### src/rtl/uart_frame_parser_pkg.sv
// Shared constants, state encoding and error codes for the UART frame parser.
package uart_frame_parser_pkg;

  localparam logic [7:0]  DEF_SOF         = 8'hA5;
  localparam int          DEF_MAX_LEN     = 16;
  localparam logic [15:0] DEF_TIMEOUT_CNT = 16'd43400;

  localparam int BUF_DEPTH = 16;
  localparam int BUF_AW    = 4;
  localparam int IDX_W     = 5;

  typedef enum logic [2:0] {
    ST_IDLE    = 3'd0,
    ST_LEN     = 3'd1,
    ST_PAYLOAD = 3'd2,
    ST_CHK     = 3'd3,
    ST_OUT     = 3'd4
  } state_t;

  typedef enum logic [2:0] {
    ERR_LINE     = 3'd0,
    ERR_LENGTH   = 3'd1,
    ERR_CHECKSUM = 3'd2,
    ERR_TIMEOUT  = 3'd3,
    ERR_OVERRUN  = 3'd4
  } err_code_t;

endpackage

### src/rtl/uart_frame_parser_buf.sv
// Payload store: simple dual-port RAM, one write port, registered read port.
module uart_frame_buf
  import uart_frame_parser_pkg::*;
(
  input  logic              clk,
  input  logic              wr_en,
  input  logic [BUF_AW-1:0] wr_addr,
  input  logic [7:0]        wr_data,
  input  logic              rd_en,
  input  logic [BUF_AW-1:0] rd_addr,
  output logic [7:0]        rd_data
);

  logic [7:0] mem [BUF_DEPTH];

  // No reset on storage or read register so the array maps onto block RAM.
  always_ff @(posedge clk) begin
    if (wr_en) begin
      mem[wr_addr] <= wr_data;
    end
    if (rd_en) begin
      rd_data <= mem[rd_addr];
    end
  end

endmodule

### src/rtl/uart_frame_parser.sv
// Parses SOF/LEN/payload/CHK frames from a UART byte stream and replays
// validated payloads on a valid/ready output stream.
module uart_frame_parser
  import uart_frame_parser_pkg::*;
#(
  parameter logic [7:0]  P_SOF         = DEF_SOF,
  parameter int          P_MAX_LEN     = DEF_MAX_LEN,
  parameter logic [15:0] P_TIMEOUT_CNT = DEF_TIMEOUT_CNT
) (
  input  logic       clk,
  input  logic       rst,
  input  logic [7:0] rx_data,
  input  logic       rx_done,
  input  logic       rx_err,
  output logic [7:0] m_data,
  output logic       m_valid,
  output logic       m_last,
  input  logic       m_ready,
  output logic       frame_ok,
  output logic       frame_err,
  output logic [2:0] err_code
);

  localparam logic [7:0] MAX_LEN_B = 8'(P_MAX_LEN);

  state_t           state_reg, state_next;
  logic             rx_err_q_reg;
  logic [IDX_W-1:0] len_reg, idx_reg, rd_idx_reg;
  logic [7:0]       chk_reg;
  logic [15:0]      timer_reg;
  logic             m_valid_reg, m_last_reg, frame_ok_reg, frame_err_reg;
  err_code_t        err_code_reg;

  logic             frame_ok_next, frame_err_next, buf_wr_en;
  err_code_t        err_code_next;
  logic             err_rise, in_frame, timeout_hit, len_bad, chk_match, last_wr;
  logic             xfer, rd_load;
  logic [7:0]       buf_rd_data;

  assign err_rise    = rx_err && !rx_err_q_reg;
  assign in_frame    = (state_reg == ST_LEN) || (state_reg == ST_PAYLOAD) || (state_reg == ST_CHK);
  assign timeout_hit = in_frame && !rx_done && (timer_reg == P_TIMEOUT_CNT - 16'd1);
  assign len_bad     = (rx_data == 8'd0) || (rx_data > MAX_LEN_B);
  assign chk_match   = (rx_data == chk_reg);
  assign last_wr     = (idx_reg == len_reg - IDX_W'(1));
  assign xfer        = m_valid_reg && m_ready;
  // Prefetch the next byte whenever the output register is empty or being drained.
  assign rd_load     = (state_reg == ST_OUT) && (rd_idx_reg < len_reg) && (!m_valid_reg || m_ready);

  always_ff @(posedge clk or negedge rst) begin
    if (!rst) begin
      state_reg <= ST_IDLE;
    end else begin
      state_reg <= state_next;
    end
  end

  always_comb begin
    state_next = state_reg;
    case (state_reg)
      ST_IDLE: begin
        if (rx_done && rx_data == P_SOF) state_next = ST_LEN;
      end
      ST_LEN: begin
        if (err_rise)         state_next = ST_IDLE;
        else if (rx_done)     state_next = len_bad ? ST_IDLE : ST_PAYLOAD;
        else if (timeout_hit) state_next = ST_IDLE;
      end
      ST_PAYLOAD: begin
        if (err_rise)                state_next = ST_IDLE;
        else if (rx_done && last_wr) state_next = ST_CHK;
        else if (timeout_hit)        state_next = ST_IDLE;
      end
      ST_CHK: begin
        if (err_rise)         state_next = ST_IDLE;
        else if (rx_done)     state_next = chk_match ? ST_OUT : ST_IDLE;
        else if (timeout_hit) state_next = ST_IDLE;
      end
      ST_OUT: begin
        if (xfer && m_last_reg) state_next = ST_IDLE;
      end
      default: state_next = ST_IDLE;
    endcase
  end

  always_comb begin
    frame_ok_next  = 1'b0;
    frame_err_next = 1'b0;
    err_code_next  = ERR_LINE;
    buf_wr_en      = 1'b0;
    if (in_frame) begin
      if (err_rise) begin
        frame_err_next = 1'b1;
        err_code_next  = ERR_LINE;
      end else if (rx_done) begin
        case (state_reg)
          ST_LEN: begin
            frame_err_next = len_bad;
            err_code_next  = ERR_LENGTH;
          end
          ST_PAYLOAD: buf_wr_en = 1'b1;
          default: begin
            frame_ok_next  = chk_match;
            frame_err_next = !chk_match;
            err_code_next  = ERR_CHECKSUM;
          end
        endcase
      end else if (timeout_hit) begin
        frame_err_next = 1'b1;
        err_code_next  = ERR_TIMEOUT;
      end
    end else if (state_reg == ST_OUT && rx_done) begin
      frame_err_next = 1'b1;
      err_code_next  = ERR_OVERRUN;
    end
  end

  always_ff @(posedge clk or negedge rst) begin
    if (!rst) begin
      rx_err_q_reg  <= 1'b0;
      frame_ok_reg  <= 1'b0;
      frame_err_reg <= 1'b0;
      err_code_reg  <= ERR_LINE;
      timer_reg     <= '0;
      len_reg       <= '0;
      idx_reg       <= '0;
      chk_reg       <= '0;
      rd_idx_reg    <= '0;
      m_valid_reg   <= 1'b0;
      m_last_reg    <= 1'b0;
    end else begin
      rx_err_q_reg  <= rx_err;
      frame_ok_reg  <= frame_ok_next;
      frame_err_reg <= frame_err_next;
      if (frame_err_next) err_code_reg <= err_code_next;

      if (rx_done || !in_frame) timer_reg <= '0;
      else                      timer_reg <= timer_reg + 16'd1;

      if (state_reg == ST_LEN && rx_done && !err_rise && !len_bad) begin
        len_reg <= rx_data[IDX_W-1:0];
        chk_reg <= rx_data;
        idx_reg <= '0;
      end else if (buf_wr_en) begin
        chk_reg <= chk_reg ^ rx_data;
        idx_reg <= idx_reg + IDX_W'(1);
      end

      if (state_reg == ST_CHK && frame_ok_next) begin
        rd_idx_reg  <= '0;
        m_valid_reg <= 1'b0;
        m_last_reg  <= 1'b0;
      end else if (rd_load) begin
        rd_idx_reg  <= rd_idx_reg + IDX_W'(1);
        m_valid_reg <= 1'b1;
        m_last_reg  <= (rd_idx_reg == len_reg - IDX_W'(1));
      end else if (xfer) begin
        m_valid_reg <= 1'b0;
        m_last_reg  <= 1'b0;
      end
    end
  end

  uart_frame_buf u_buf (
    .clk    (clk),
    .wr_en  (buf_wr_en),
    .wr_addr(idx_reg[BUF_AW-1:0]),
    .wr_data(rx_data),
    .rd_en  (rd_load),
    .rd_addr(rd_idx_reg[BUF_AW-1:0]),
    .rd_data(buf_rd_data)
  );

  assign m_data    = m_valid_reg ? buf_rd_data : 8'd0;
  assign m_valid   = m_valid_reg;
  assign m_last    = m_last_reg;
  assign frame_ok  = frame_ok_reg;
  assign frame_err = frame_err_reg;
  assign err_code  = err_code_reg;

endmodule

### config.mk
export PLATFORM = ihp-sg13g2
export DESIGN_NAME = uart_frame_parser
export DESIGN_NICKNAME = d
export VERILOG_FILES = /design/src/rtl/uart_frame_parser_pkg.sv /design/src/rtl/uart_frame_parser_buf.sv /design/src/rtl/uart_frame_parser.sv
export SDC_FILE = /design/constraint.sdc
export NUM_CORES = 1
export LEC_CHECK = 0
export BUFFER_PORTS_ARGS = -buffer_cell sg13g2_buf_2
export CORE_MARGIN = 20
export CORE_UTILIZATION = 55
export CTS_CLUSTER_SIZE = 7
export DETAILED_ROUTE_END_ITERATION = 12
export PLACE_DENSITY = 0.86
export SETUP_SLACK_MARGIN = 0.02
export SLEW_MARGIN = 10
export SYNTH_ARGS = -nofsm -noshare
export SYNTH_HDL_FRONTEND = slang
export SYNTH_SLANG_ARGS = --single-unit
### constraint.sdc
create_clock -name clk -period 1.7 [get_ports clk]
set_input_delay 0.085 -clock clk [delete_from_list [all_inputs] [get_ports clk]]
set_output_delay 0.085 -clock clk [all_outputs]
set_load 0.05 [all_outputs]
==> flow_summary_export.csv, run 1 <==
group,metric,value,unit
grt,antenna_found_initial,0,
cells_and_area,drive_above_1_share,11.0,%
critical_path,cp.required,1950,ps
placed_design,gp_congestion,0.455,
sta,rsz0062_at_grt,"no",
critical_path,end_kind,"register",
min_path,hold_path_class,"in2reg",
logic_synthesis,ys_ff_latch,186,
critical_path,path_max_fanout,8,
clock_network,cts-root-buf,"buf_8",
critical_path,crit_buf_inv,2,
clock_network,clock_latency,390,ps
sta,layout_min_cycle_time,1510,ps
critical_path,cp_cell_sequence,"nand2b_1 -> nor4_2 -> buf_2 -> nand2b_2 -> nor2_2 -> nand2_1 -> buf_1 -> mux2_1",
logic_synthesis,yosysWarnings,1,
sta,drv_fanout,1,
drt,first_iter_violations,286,
floorplanning,initial_core_util,56.1,%
power,combPwrFrac,7.1,%
floorplanning,core,29400,µm²
placed_design,dp_hpwl,19400,µm
floorplanning,die_area,45400,µm²
sta,max-slew-margin-rel,88.0,%
cells_and_area,layout_common_cells,"186 x dfrbpq_1, 140 x mux2_1, 136 x tiehi",
sta,setup_viol,0,
power,p_per_area,585,nW/µm²
critical_path,reg2reg_depth,8,
min_path,hold_depth,3,
drt,drc_errors,0,
cells_and_area,utilization,66.1,%
drt,drt-vias-per-instance,6.08,
run_status,outcome,"finished, violations left",
grt,grt_max_degree,17,
drt,drtAntennaViolNets,0,
logic_synthesis,syn_avg_cell_area,23.3,µm²
clock_network,cts_buffers,49,
sta,fin_skew,22.0,ps
power,switching_share,17.1,%
drt,wire_per_inst,29.6,µm
critical_path,start_kind,"register",
floorplanning,fp.dieH,213,µm
drt,via_count,5749,
clock_network,cts_tree,"done",
critical_path,crit_family,"simple AND/OR/NAND/NOR gates",
drt,drt_wl_total,28000,µm
run,maxCapViolations,0,
cells_and_area,largest_register_ffs,128,
clock_network,ctsLongestPathBuffers,3,
critical_path,crit_slowest_cell,"dfrbpq_1",
clock_network,clk_pin_slew_worst_paths,30,ps
floorplanning,die_w,213,µm
placed_design,dp_cells,875,
placed_design,placement.io_buffers,27,
power,vdd_ir_drop_max,8580,µV
sta,hold_viol_final,0,
clock_network,htreeDepth,5,
critical_path,cp_num_cells,8,
power,leakagePower,767,nW
logic_synthesis,netlist.area_leader.share,55.3,%
logic_synthesis,synth_area_leaders,"dfrbpq_1 55%, mux2_1 15%, mux4_1 9.2%",
logic_synthesis,synth_cell_types,36,
grt,grt_usage,8.43,%
grt,grt_pass1_vias,6237,
sta,period_share,88.9,%
cells_and_area,area_growth,17.8,%
sta,tightest_slew,300,ps
sta,slew_viol_final,0,
cells_and_area,diodes,0,
run_status,violations,"fanout limit",
power,p_switching,0.00195,W
clock_network,cts.sinks,186,
critical_path,crit_type,"reg2reg",
power,intPower,0.00942,W
cells_and_area,nets,954,
grt,grt_overflow_total,0,
power,pwr-share-seq,56.2,%
grt,grt_first_pass_wirelength,43500,µm
cells_and_area,final_common_cell,"dfrbpq_1",
sta,max_clock_freq,662,MHz
cells_and_area,final_cells,945,
sta,tns,0,ps
critical_path,critical-path-max-stage-delay,250,ps
drt,first_pass_iters,5,
floorplanning,io_pins,28,
logic_synthesis,yosysSeqAreaShare,55.3,%
floorplanning,rows,45,
power,clkPwrFrac,36.7,%
logic_synthesis,yosys.area.top_type,"dfrbpq_1",
logic_synthesis,postSynthCellCount,709,
logic_synthesis,synth_area,16500,µm²
critical_path,crit_arrival,1760,ps
floorplanning,n_tap_cell,0,
[final timing paths]
kind / from / endpoint / slack, ps
max: state_reg[1]$_DFFE_PN0P_ / u_buf.mem[2][1]$_DFFE_PP_ / 190
min: rx_data[3] / u_buf.mem[13][3]$_DFFE_PP_ / 130
max in group asynchronous: rst / rd_idx_reg[1]$_DFFE_PN0P_ / 870
max reg2reg: state_reg[1]$_DFFE_PN0P_ / u_buf.mem[2][1]$_DFFE_PP_ / 190
min in group asynchronous: rst / timer_reg[12]$_DFF_PN0_ / 260
min reg2reg: err_code[0]$_DFFE_PN0P_ / err_code[0]$_DFFE_PN0P_ / 300
[what timing repair did]
| action | 4_1_cts | 5_1_grt |
|---|---|---|
| gates resized for setup | 0 | 1 |
| hold buffers | 12 | 0 |
| setup endpoints to repair | 0 | 66 |
| hold endpoints to repair | 20 | 0 |
| setup buffers | 0 | 3 |
[logic make-up (layout without fill, tap and decap cells)]
family | after synthesis | count (layout) | share of synthesized area (%)
AOI/OAI and AO/OA | 46 | 46 | 2.63
DFF | 186 | 186 | 55.3
and+or+nand+nor | 169 | 169 | 9.42
buffers and inverters | 88 | 189 | 4.57
other | 1 | 136 | 0.0440
muxes | 180 | 180 | 24.6
xor gates and xnor gates | 39 | 39 | 3.43
[layout make-up]
cell class | instances | area, µm²
tie | 136 | 987
clock inverter | 6 | 32.7
fill | 1247 | 9960
sequential | 186 | 9110
inverter | 18 | 99.8
multi-input combinational | 434 | 6620
clock buffer | 49 | 1500
timing repair buffer | 116 | 1080
[through the flow]
step	instance area (µm²)	power (W)	worst slack, ps	hold WS, ps
after floorplan	17500	0.00703	459	117
after global placement	17700	0.00718	170	183
after detailed placement	17700	0.00720	118	183
after CTS	19400	0.0114	68.6	112
after global routing	19400	0.0117	62.6	128
final	19400	0.0114	189	134
[power by group through the flow]
stage	Clock, W	Combinational, W	Sequential, W
6_report	0.00417	0.000812	0.00639
5_1_grt	0.00437	0.000884	0.00641
4_1_cts	0.00418	0.000796	0.00638
3_5_place_dp	0	0.000770	0.00643
3_3_place_gp	0	0.000754	0.00642
2_1_floorplan	0	0.000633	0.00640
[metal layers]
| layer | routed length, µm | vias up | track usage (%) |
|---|---|---|---|
| Metal1 | - | 3010 | - |
| Metal2 | 15100 | 2626 | 21.3 |
| Metal3 | 12100 | 113 | 13.1 |
| Metal4 | 765 | 0 | 0.276 |
| Metal5 | 0 | - | 0 |
[synthesized netlist by cell type, drive strengths merged]
cell    count
and3        2
or3         3
dfrbpq    186
nor4       10
or2         4
nand2      24
and4        2
mux2      140
nor2       40
mux4       40
nor3       12
nor2b      14
nand4       7
inv        18
xnor2      18
o21ai      20
tiehi       1
nand2b     15
a21oi      19
a21o        2
a22oi       5
buf        70
nand3      19
nand3b      3
and2       14
xor2       21
[worst reg2reg max path: stages, from the launching register on]
cell and delay (ps):
dfrbpq_1 250, nand2b_1 100, nor4_2 140, buf_2 140
nand2b_2 120, nor2_2 130, nand2_1 70, buf_1 230
mux2_1 200
(Power assumes the default switching activity.)
==> run 2: changes to the inputs <==
Settings changed: SYNTH_HIERARCHICAL set to 1.
==> run 2 against run 1 <==
Compared with the run above:
- the flow still finishes with violations (fanout limit)
- wire length down 0.96%
- global-route usage down 0.19 points
- cell count up 4.3%
- register-to-register slack worse by 50 ps
- combinational power down 72%
- critical endpoint is now u_buf/mem[0][4]$_DFFE_PP_
==> flow_summary_export.csv, run 2 <==
group,metric,value,unit
run_status,outcome,"finished, violations left",
run_status,violations,"fanout limit",
clock_network,cts.sinks,186,
drt,drtAntennaViolNets,0,
sta,hold_viol_final,0,
clock_network,cts_setup_buffers,0,
critical_path,crit_arrival,1810,ps
critical_path,start_kind,"register",
floorplanning,fp.dieH,215,µm
sta,setup_viol,0,
critical_path,path_max_fanout,8,
clock_network,cts_buffers,49,
cells_and_area,final_cells,986,
sta,max_clock_freq,642,MHz
drt,metal4_length,787,µm
logic_synthesis,ys_ff_latch,186,
placed_design,placement.io_buffers,27,
placed_design,dp_cells,924,
logic_synthesis,synth_cell_types,38,
logic_synthesis,yosysMostFrequentCell,"mux2_1",
min_path,hold_path_class,"in2reg",
floorplanning,rows,45,
drt,drt_wl_total,27700,µm
cells_and_area,diodes,0,
logic_synthesis,yosys.area.top_type,"dfrbpq_1",
logic_synthesis,yosysSeqAreaShare,53.9,%
drt,drt-metal2-wl,14700,µm
drt,via_count,5923,
drt,first_pass_iters,4,
sta,whs,25.2,ps
critical_path,cp.required,1950,ps
sta,period_share,91.7,%
sta,fin_ws,141,ps
clock_network,htreeDepth,5,
drt,first_iter_violations,195,
grt,grt_usage,8.23,%
logic_synthesis,postSynthCellCount,730,
grt,grt_overflow_total,0,
logic_synthesis,syn_avg_cell_area,23.2,µm²
floorplanning,die_w,215,µm
grt,use_metal2,20.0,%
sta,rsz0062_at_grt,"yes",
cells_and_area,num-fill-cells,1258,
grt,grt_max_degree,17,
clock_network,clk_pin_slew_worst_paths,30,ps
drt,routed-wl-metal3,12200,µm
clock_network,ctsLongestPathBuffers,3,
logic_synthesis,synth_area,16900,µm²
critical_path,r2r_setup_slack,140,ps
floorplanning,die_area,46400,µm²
placed_design,gp_congestion,0.453,
placed_design,dp_slack,148,ps
power,leakagePower,772,nW
sta,tightest_slew,334,ps
grt,grt_first_pass_wirelength,43800,µm
power,p_per_area,524,nW/µm²
sta,max-slew-margin-rel,86.7,%
logic_synthesis,yosysWarnings,4,
floorplanning,n_tap_cell,0,
grt,use_metal4,0.385,%
logic_synthesis,netlist.area_leader.share,53.9,%
cells_and_area,final_common_cell,"mux2_1",
floorplanning,core,29700,µm²
sta,slew_viol_final,0,
sta,layout_min_cycle_time,1560,ps
cells_and_area,nets,995,
cells_and_area,largest_register_ffs,128,
grt,antenna_found_initial,0,
drt,wire_per_inst,28.1,µm
drt,drc_errors,0,
logic_synthesis,ys.flop_type,"dfrbpq_1",
floorplanning,initial_core_util,56.9,%
clock_network,cts_tree,"done",
floorplanning,io_pins,28,
cells_and_area,layout_common_cells,"191 x mux2_1, 186 x dfrbpq_1, 136 x tiehi",
sta,drv_fanout,1,
critical_path,end_kind,"register",
critical_path,crit_type,"reg2reg",
drt,drt-vias-per-instance,6.01,
cells_and_area,drive_above_1_share,11.0,%
cells_and_area,area_growth,16.7,%
logic_synthesis,synth_commonest_cells,"191 x mux2_1, 186 x dfrbpq_1, 50 x nor2_1, 29 x xor2_1, 24 x nand2_1",
grt,grt_busiest_layer,"Metal2",
sta,tns,0,ps
logic_synthesis,synth_area_leaders,"dfrbpq_1 54%, mux2_1 20%, mux4_1 5.0%",
clock_network,clock_latency,380,ps
run,maxCapViolations,0,
cells_and_area,utilization,66.4,%
grt,grt_pass1_vias,6391,
grt,use_metal3,13.3,%
placed_design,dp_hpwl,19500,µm
sta,fin_skew,14.5,ps
power,vdd_ir_drop_max,5740,µV
clock_network,cts-root-buf,"buf_8",
[run 2: changes by cell type in the layout (fill, tap and decap cells not counted), moves of 4 or more]
cell	delta
mux4_1	-18
buf_1	+5
inv_1	-4
buf_2	+10
nor2_2	-4
dlygate4sd3_1	-5
xnor2_1	-6
mux2_2	+4
nor2_1	+14
mux2_1	+51
xor2_1	+8
[run 2: power breakdown]
| group | switching, W | total (W) | internal [W] |
|---|---|---|---|
| Clock | 0.00134 | 0.00415 | 0.00280 |
| Combinational | 0.000143 | 0.000225 | 0.0000817 |
| Sequential | 0.0000144 | 0.00596 | 0.00595 |
[run 2: cell type report]
| cell class | instances | area [µm²] | area share (%) |
|---|---|---|---|
| sequential | 186 | 9110 | 46.2 |
| clock buffer | 49 | 1500 | 7.62 |
| tie | 136 | 987 | 5.00 |
| timing repair buffer | 123 | 1070 | 5.42 |
| clock inverter | 6 | 32.7 | 0.166 |
| multi-input combinational | 473 | 6960 | 35.3 |
| inverter | 13 | 70.8 | 0.359 |
[run 2: timing repair]
item	in CTS	in global routing
resized for setup	0	2
setup endpoints to repair	0	7
hold buffers	7	0
hold endpoints to repair	13	0
[run 2: cell families (layout without fill, tap and decap cells)]
logic type | Yosys count | count (layout) | share of synthesized area [%]
AO/OA/AOI/OAI | 44 | 44 | 2.51
XOR/XNOR | 41 | 41 | 3.52
buffers and inverters | 70 | 191 | 4.93
flip-flops | 186 | 186 | 53.9
multiplexers | 217 | 217 | 25.9
other | 1 | 136 | 0.0429
AND/OR/NAND/NOR | 171 | 171 | 9.19
[run 2: metal layers]
metal	vias up	share of wire [%]
Metal1	3113	-
Metal2	2682	53
Metal3	126	44
Metal4	2	2.8
Metal5	-	0.043
[run 2: path summary, 6_finish.rpt]
check                      depth (start not counted)                          to                        from
min in group asynchronous                          2    state_reg[2]$_DFFE_PN0P_                         rst
max in group asynchronous                          3      timer_reg[2]$_DFF_PN0_                         rst
min reg2reg                                        2  u_buf/rd_data[5]$_DFFE_PP_  u_buf/rd_data[5]$_DFFE_PP_
max                                                7   u_buf/mem[0][4]$_DFFE_PP_    state_reg[0]$_DFFE_PN0P_
min                                                4      chk_reg[7]$_DFFE_PN0P_                  rx_data[7]
max reg2reg                                        7   u_buf/mem[0][4]$_DFFE_PP_    state_reg[0]$_DFFE_PN0P_
[run 2: critical path, stage by stage (launching register included)]
cell and delay [ps]:
dfrbpq_1 220, nand2b_1 120, nor4_2 200, nor2b_1 220
nand2b_2 100, nor3_1 90, buf_1 250, mux2_1 220
[run 2: metrics by stage]
| stage | area [µm²] | power (W) |
|---|---|---|
| after floorplan | 17900 | 0.00614 |
| after global placement | 18100 | 0.00621 |
| after detailed placement | 18100 | 0.00622 |
| after CTS | 19700 | 0.0104 |
| after global routing | 19700 | 0.0106 |
| final | 19700 | 0.0103 |
==> run 3: changes to the inputs <==
Settings changed: ABC_AREA set to 1, CELL_PAD_IN_SITES_DETAIL_PLACEMENT set to 0, CELL_PAD_IN_SITES_GLOBAL_PLACEMENT set to 2, CORE_UTILIZATION 55 to 41, PLACE_DENSITY 0.86 to 0.92.
==> run 3 against run 2 <==
Compared with the run above:
- critical endpoint is now u_buf/mem[9][3]$_DFFE_PP_
- worst setup slack improved by 28 ps
- sequential share of layout area fell by 1.3 points
- synthesized cell count rose by 55%
- count of clock-buffer cells in the layout did not move
- critical path type unchanged
- the flow still finishes with violations (fanout limit)
- clock skew fell by 9.7 ps
- register-to-register slack improved by 30 ps
- clock power rose by 1%
- global-route usage fell by 0.99 points
- flip-flop and latch count did not move
==> flow_summary_export.csv, run 3 <==
group,metric,value,unit
power,intPower,0.00969,W
power,p_switching,0.00225,W
grt,antenna_found_initial,0,
min_path,hold_depth,4,
power,switching_share,18.8,%
placed_design,placement.io_buffers,27,
cells_and_area,drive_above_1_share,9.82,%
grt,grt_pass1_vias,8094,
logic_synthesis,netlist.area_leader.share,52.8,%
logic_synthesis,syn_avg_cell_area,15.2,µm²
run,maxCapViolations,0,
min_path,min-delay-start,"m_ready",
logic_synthesis,synth_area_leaders,"dfrbpq_1 53%, nand2_1 15%, o21ai_1 7.2%",
sta,slew_viol_final,0,
logic_synthesis,ys_ff_latch,186,
logic_synthesis,synth-xor-area-share,1.85,%
clock_network,cts.sinks,186,
floorplanning,die_w,245,µm
power,leakagePower,1390,nW
sta,drv_fanout,1,
placed_design,dp_cells,1349,
drt,first_iter_violations,316,
min_path,hold_path_class,"in2reg",
sta,layout_min_cycle_time,1530,ps
drt,drt_wl_total,32600,µm
cells_and_area,area_growth,17.6,%
clock_network,clock_latency,370,ps
drt,wire_per_inst,23.0,µm
logic_synthesis,yosysWarnings,4,
critical_path,reg2reg_depth,12,
sta,rsz0062_at_grt,"no",
run_status,outcome,"finished, violations left",
logic_synthesis,synth_cell_types,33,
placed_design,dp_hpwl,24800,µm
sta,tightest_slew,300,ps
logic_synthesis,synth_comb_area_leader,"simple AND/OR/NAND/NOR gates",
drt,first_pass_iters,4,
logic_synthesis,synth_compound_area_share,9.21,%
power,p_per_area,588,nW/µm²
logic_synthesis,yosysMostFrequentCell,"nand2_1",
cells_and_area,final_common_cell,"nand2_1",
critical_path,path_max_fanout,8,
sta,tns,0,ps
cells_and_area,final_cells,1416,
critical_path,crit_arrival,1780,ps
cells_and_area,layout_common_cells,"354 x nand2_1, 186 x dfrbpq_1, 137 x o21ai_1",
grt,grt_max_degree,17,
sta,max_clock_freq,653,MHz
logic_synthesis,synthMuxAreaShare,0.420,%
drt,drt-vias-per-instance,5.49,
logic_synthesis,postSynthCellCount,1134,
power,clkPwrFrac,35.1,%
clock_network,htreeDepth,5,
drt,drt-metal2-wl,16500,µm
logic_synthesis,yosys.area_share.simple,27.8,%
critical_path,cp.required,1950,ps
drt,drtAntennaViolNets,0,
logic_synthesis,ys.flop_type,"dfrbpq_1",
cells_and_area,nets,1425,
sta,hold_viol_final,0,
drt,routed-wl-metal3,15300,µm
sta,setup_viol,0,
clock_network,cts-root-buf,"buf_8",
critical_path,crit_type,"reg2reg",
cells_and_area,largest_register_ffs,128,
drt,drc_errors,0,
logic_synthesis,synth_area,17300,µm²
grt,grt_first_pass_wirelength,51100,µm
drt,metal4_length,752,µm
sta,period_share,90.1,%
critical_path,end_kind,"register",
floorplanning,fp.dieH,245,µm
grt,grt_usage,7.24,%
drt,via_count,7769,
power,pwr-share-seq,55.4,%
clock_network,cts_buffers,49,
floorplanning,rows,53,
power,vdd_ir_drop_max,25800,µV
sta,fin_skew,4.81,ps
clock_network,clk_pin_slew_worst_paths,30,ps
placed_design,gp_congestion,0.499,
run_status,violations,"fanout limit",
logic_synthesis,yosysSeqAreaShare,52.8,%
clock_network,ctsLongestPathBuffers,3,
cells_and_area,diodes,0,
logic_synthesis,synth_commonest_cells,"354 x nand2_1, 186 x dfrbpq_1, 137 x o21ai_1, 85 x inv_1, 82 x nand3_1",
drt,maxUsedRoutingLayer,"Metal5",
floorplanning,die_area,60100,µm²
critical_path,r2r_end,"u_buf/mem[9][3]$_DFFE_PP_",
floorplanning,core,41100,µm²
cells_and_area,num-fill-cells,2429,
critical_path,start_kind,"register",
critical_path,r2r_setup_slack,170,ps
floorplanning,io_pins,28,
critical_path,r2r-start,"state_reg[1]$_DFFE_PN0P_",
clock_network,cts_tree,"done",
min_path,worstHoldEndpoint,"m_last$_DFFE_PN0P_",
sta,max-slew-margin-rel,88.0,%
power,combPwrFrac,9.5,%
floorplanning,initial_core_util,42.1,%
logic_synthesis,yosys.area.top_type,"dfrbpq_1",
floorplanning,n_tap_cell,0,
grt,grt_overflow_total,0,
-- run 3: logic make-up (layout without fill, tap and decap cells) --
kind of cell,count (synthesis),after routing
AO/OA/AOI/OAI,174,174
XOR/XNOR,22,22
buffers and inverters,148,295
flip-flops,186,186
multiplexers,4,4
other,1,136
AND/OR/NAND/NOR,599,599
-- run 3: final cells by class --
cell class | instances | area (µm²) | share of cell area, %
clock inverters | 6 | 32.7 | 0.161
inverters | 91 | 528 | 2.60
flip-flops and latches | 186 | 9110 | 44.9
repair buffers | 149 | 1340 | 6.62
multi-input cells | 799 | 6800 | 33.5
clock buffers | 49 | 1500 | 7.41
tie cells | 136 | 987 | 4.86
-- run 3: worst max-delay path: stages, from the launching register on --
cell and delay [ps]:
dfrbpq_1 210, inv_1 60, nor3_2 90, inv_1 50, nor2_1 80, inv_1 50
nor2_2 150, nand3_1 160, buf_1 140, nor2_2 100, buf_1 190, nor2_1 70
a21oi_1 60
-- run 3: metal layers --
layer | up-vias | GRT usage (%)
Metal1 | 4210 | -
Metal2 | 3463 | 16.7
Metal3 | 94 | 12.5
Metal4 | 2 | 0.245
Metal5 | - | 0
-- run 3: power groups by stage --
stage	logic, W	clock network [W]	registers, W
CTS	0.00113	0.00425	0.00662
finish	0.00113	0.00419	0.00662
floorplan	0.000743	0	0.00670
global route	0.00127	0.00444	0.00666
detailed placement	0.00111	0	0.00668
global placement	0.00110	0	0.00667
-- run 3: how the worst max path moves through the flow --
stage                                      to  cells past startpoint  slack [ps]                startpoint
floorplan             timer_reg[15]$_DFF_PN0_                      9         340    timer_reg[0]$_DFF_PN0_
global placement    u_buf/mem[0][3]$_DFFE_PP_                     12         160  state_reg[1]$_DFFE_PN0P_
detailed placement     idx_reg[4]$_DFFE_PN0P_                     15         120  state_reg[1]$_DFFE_PN0P_
CTS                    idx_reg[4]$_DFFE_PN0P_                     15         110  state_reg[1]$_DFFE_PN0P_
global route        u_buf/mem[9][1]$_DFFE_PP_                     12           8  state_reg[1]$_DFFE_PN0P_
finish              u_buf/mem[9][3]$_DFFE_PP_                     12         170  state_reg[1]$_DFFE_PN0P_
-- run 3: through the flow --
stage / power, W / cell area, µm² / hold WS (ps) / util, % / worst slack (ps)
after floorplan: 0.00745 / 18200 / 117 / - / 341
after global placement: 0.00777 / 18600 / 183 / 45.2 / 164
after detailed placement: 0.00778 / 18600 / 182 / 45.2 / 123
after CTS: 0.0120 / 20300 / 1.32 / 49.4 / 113
after global routing: 0.0124 / 20300 / 41.0 / 49.5 / 8.02
final: 0.0119 / 20300 / 25.4 / 49.5 / 169
-- run 3: what timing repair did --
action,CTS,global route
endpoints found under the setup margin,0,9
hold buffers,11,0
setup buffers,0,1
resized for setup,0,5
endpoints found under the hold margin,23,0
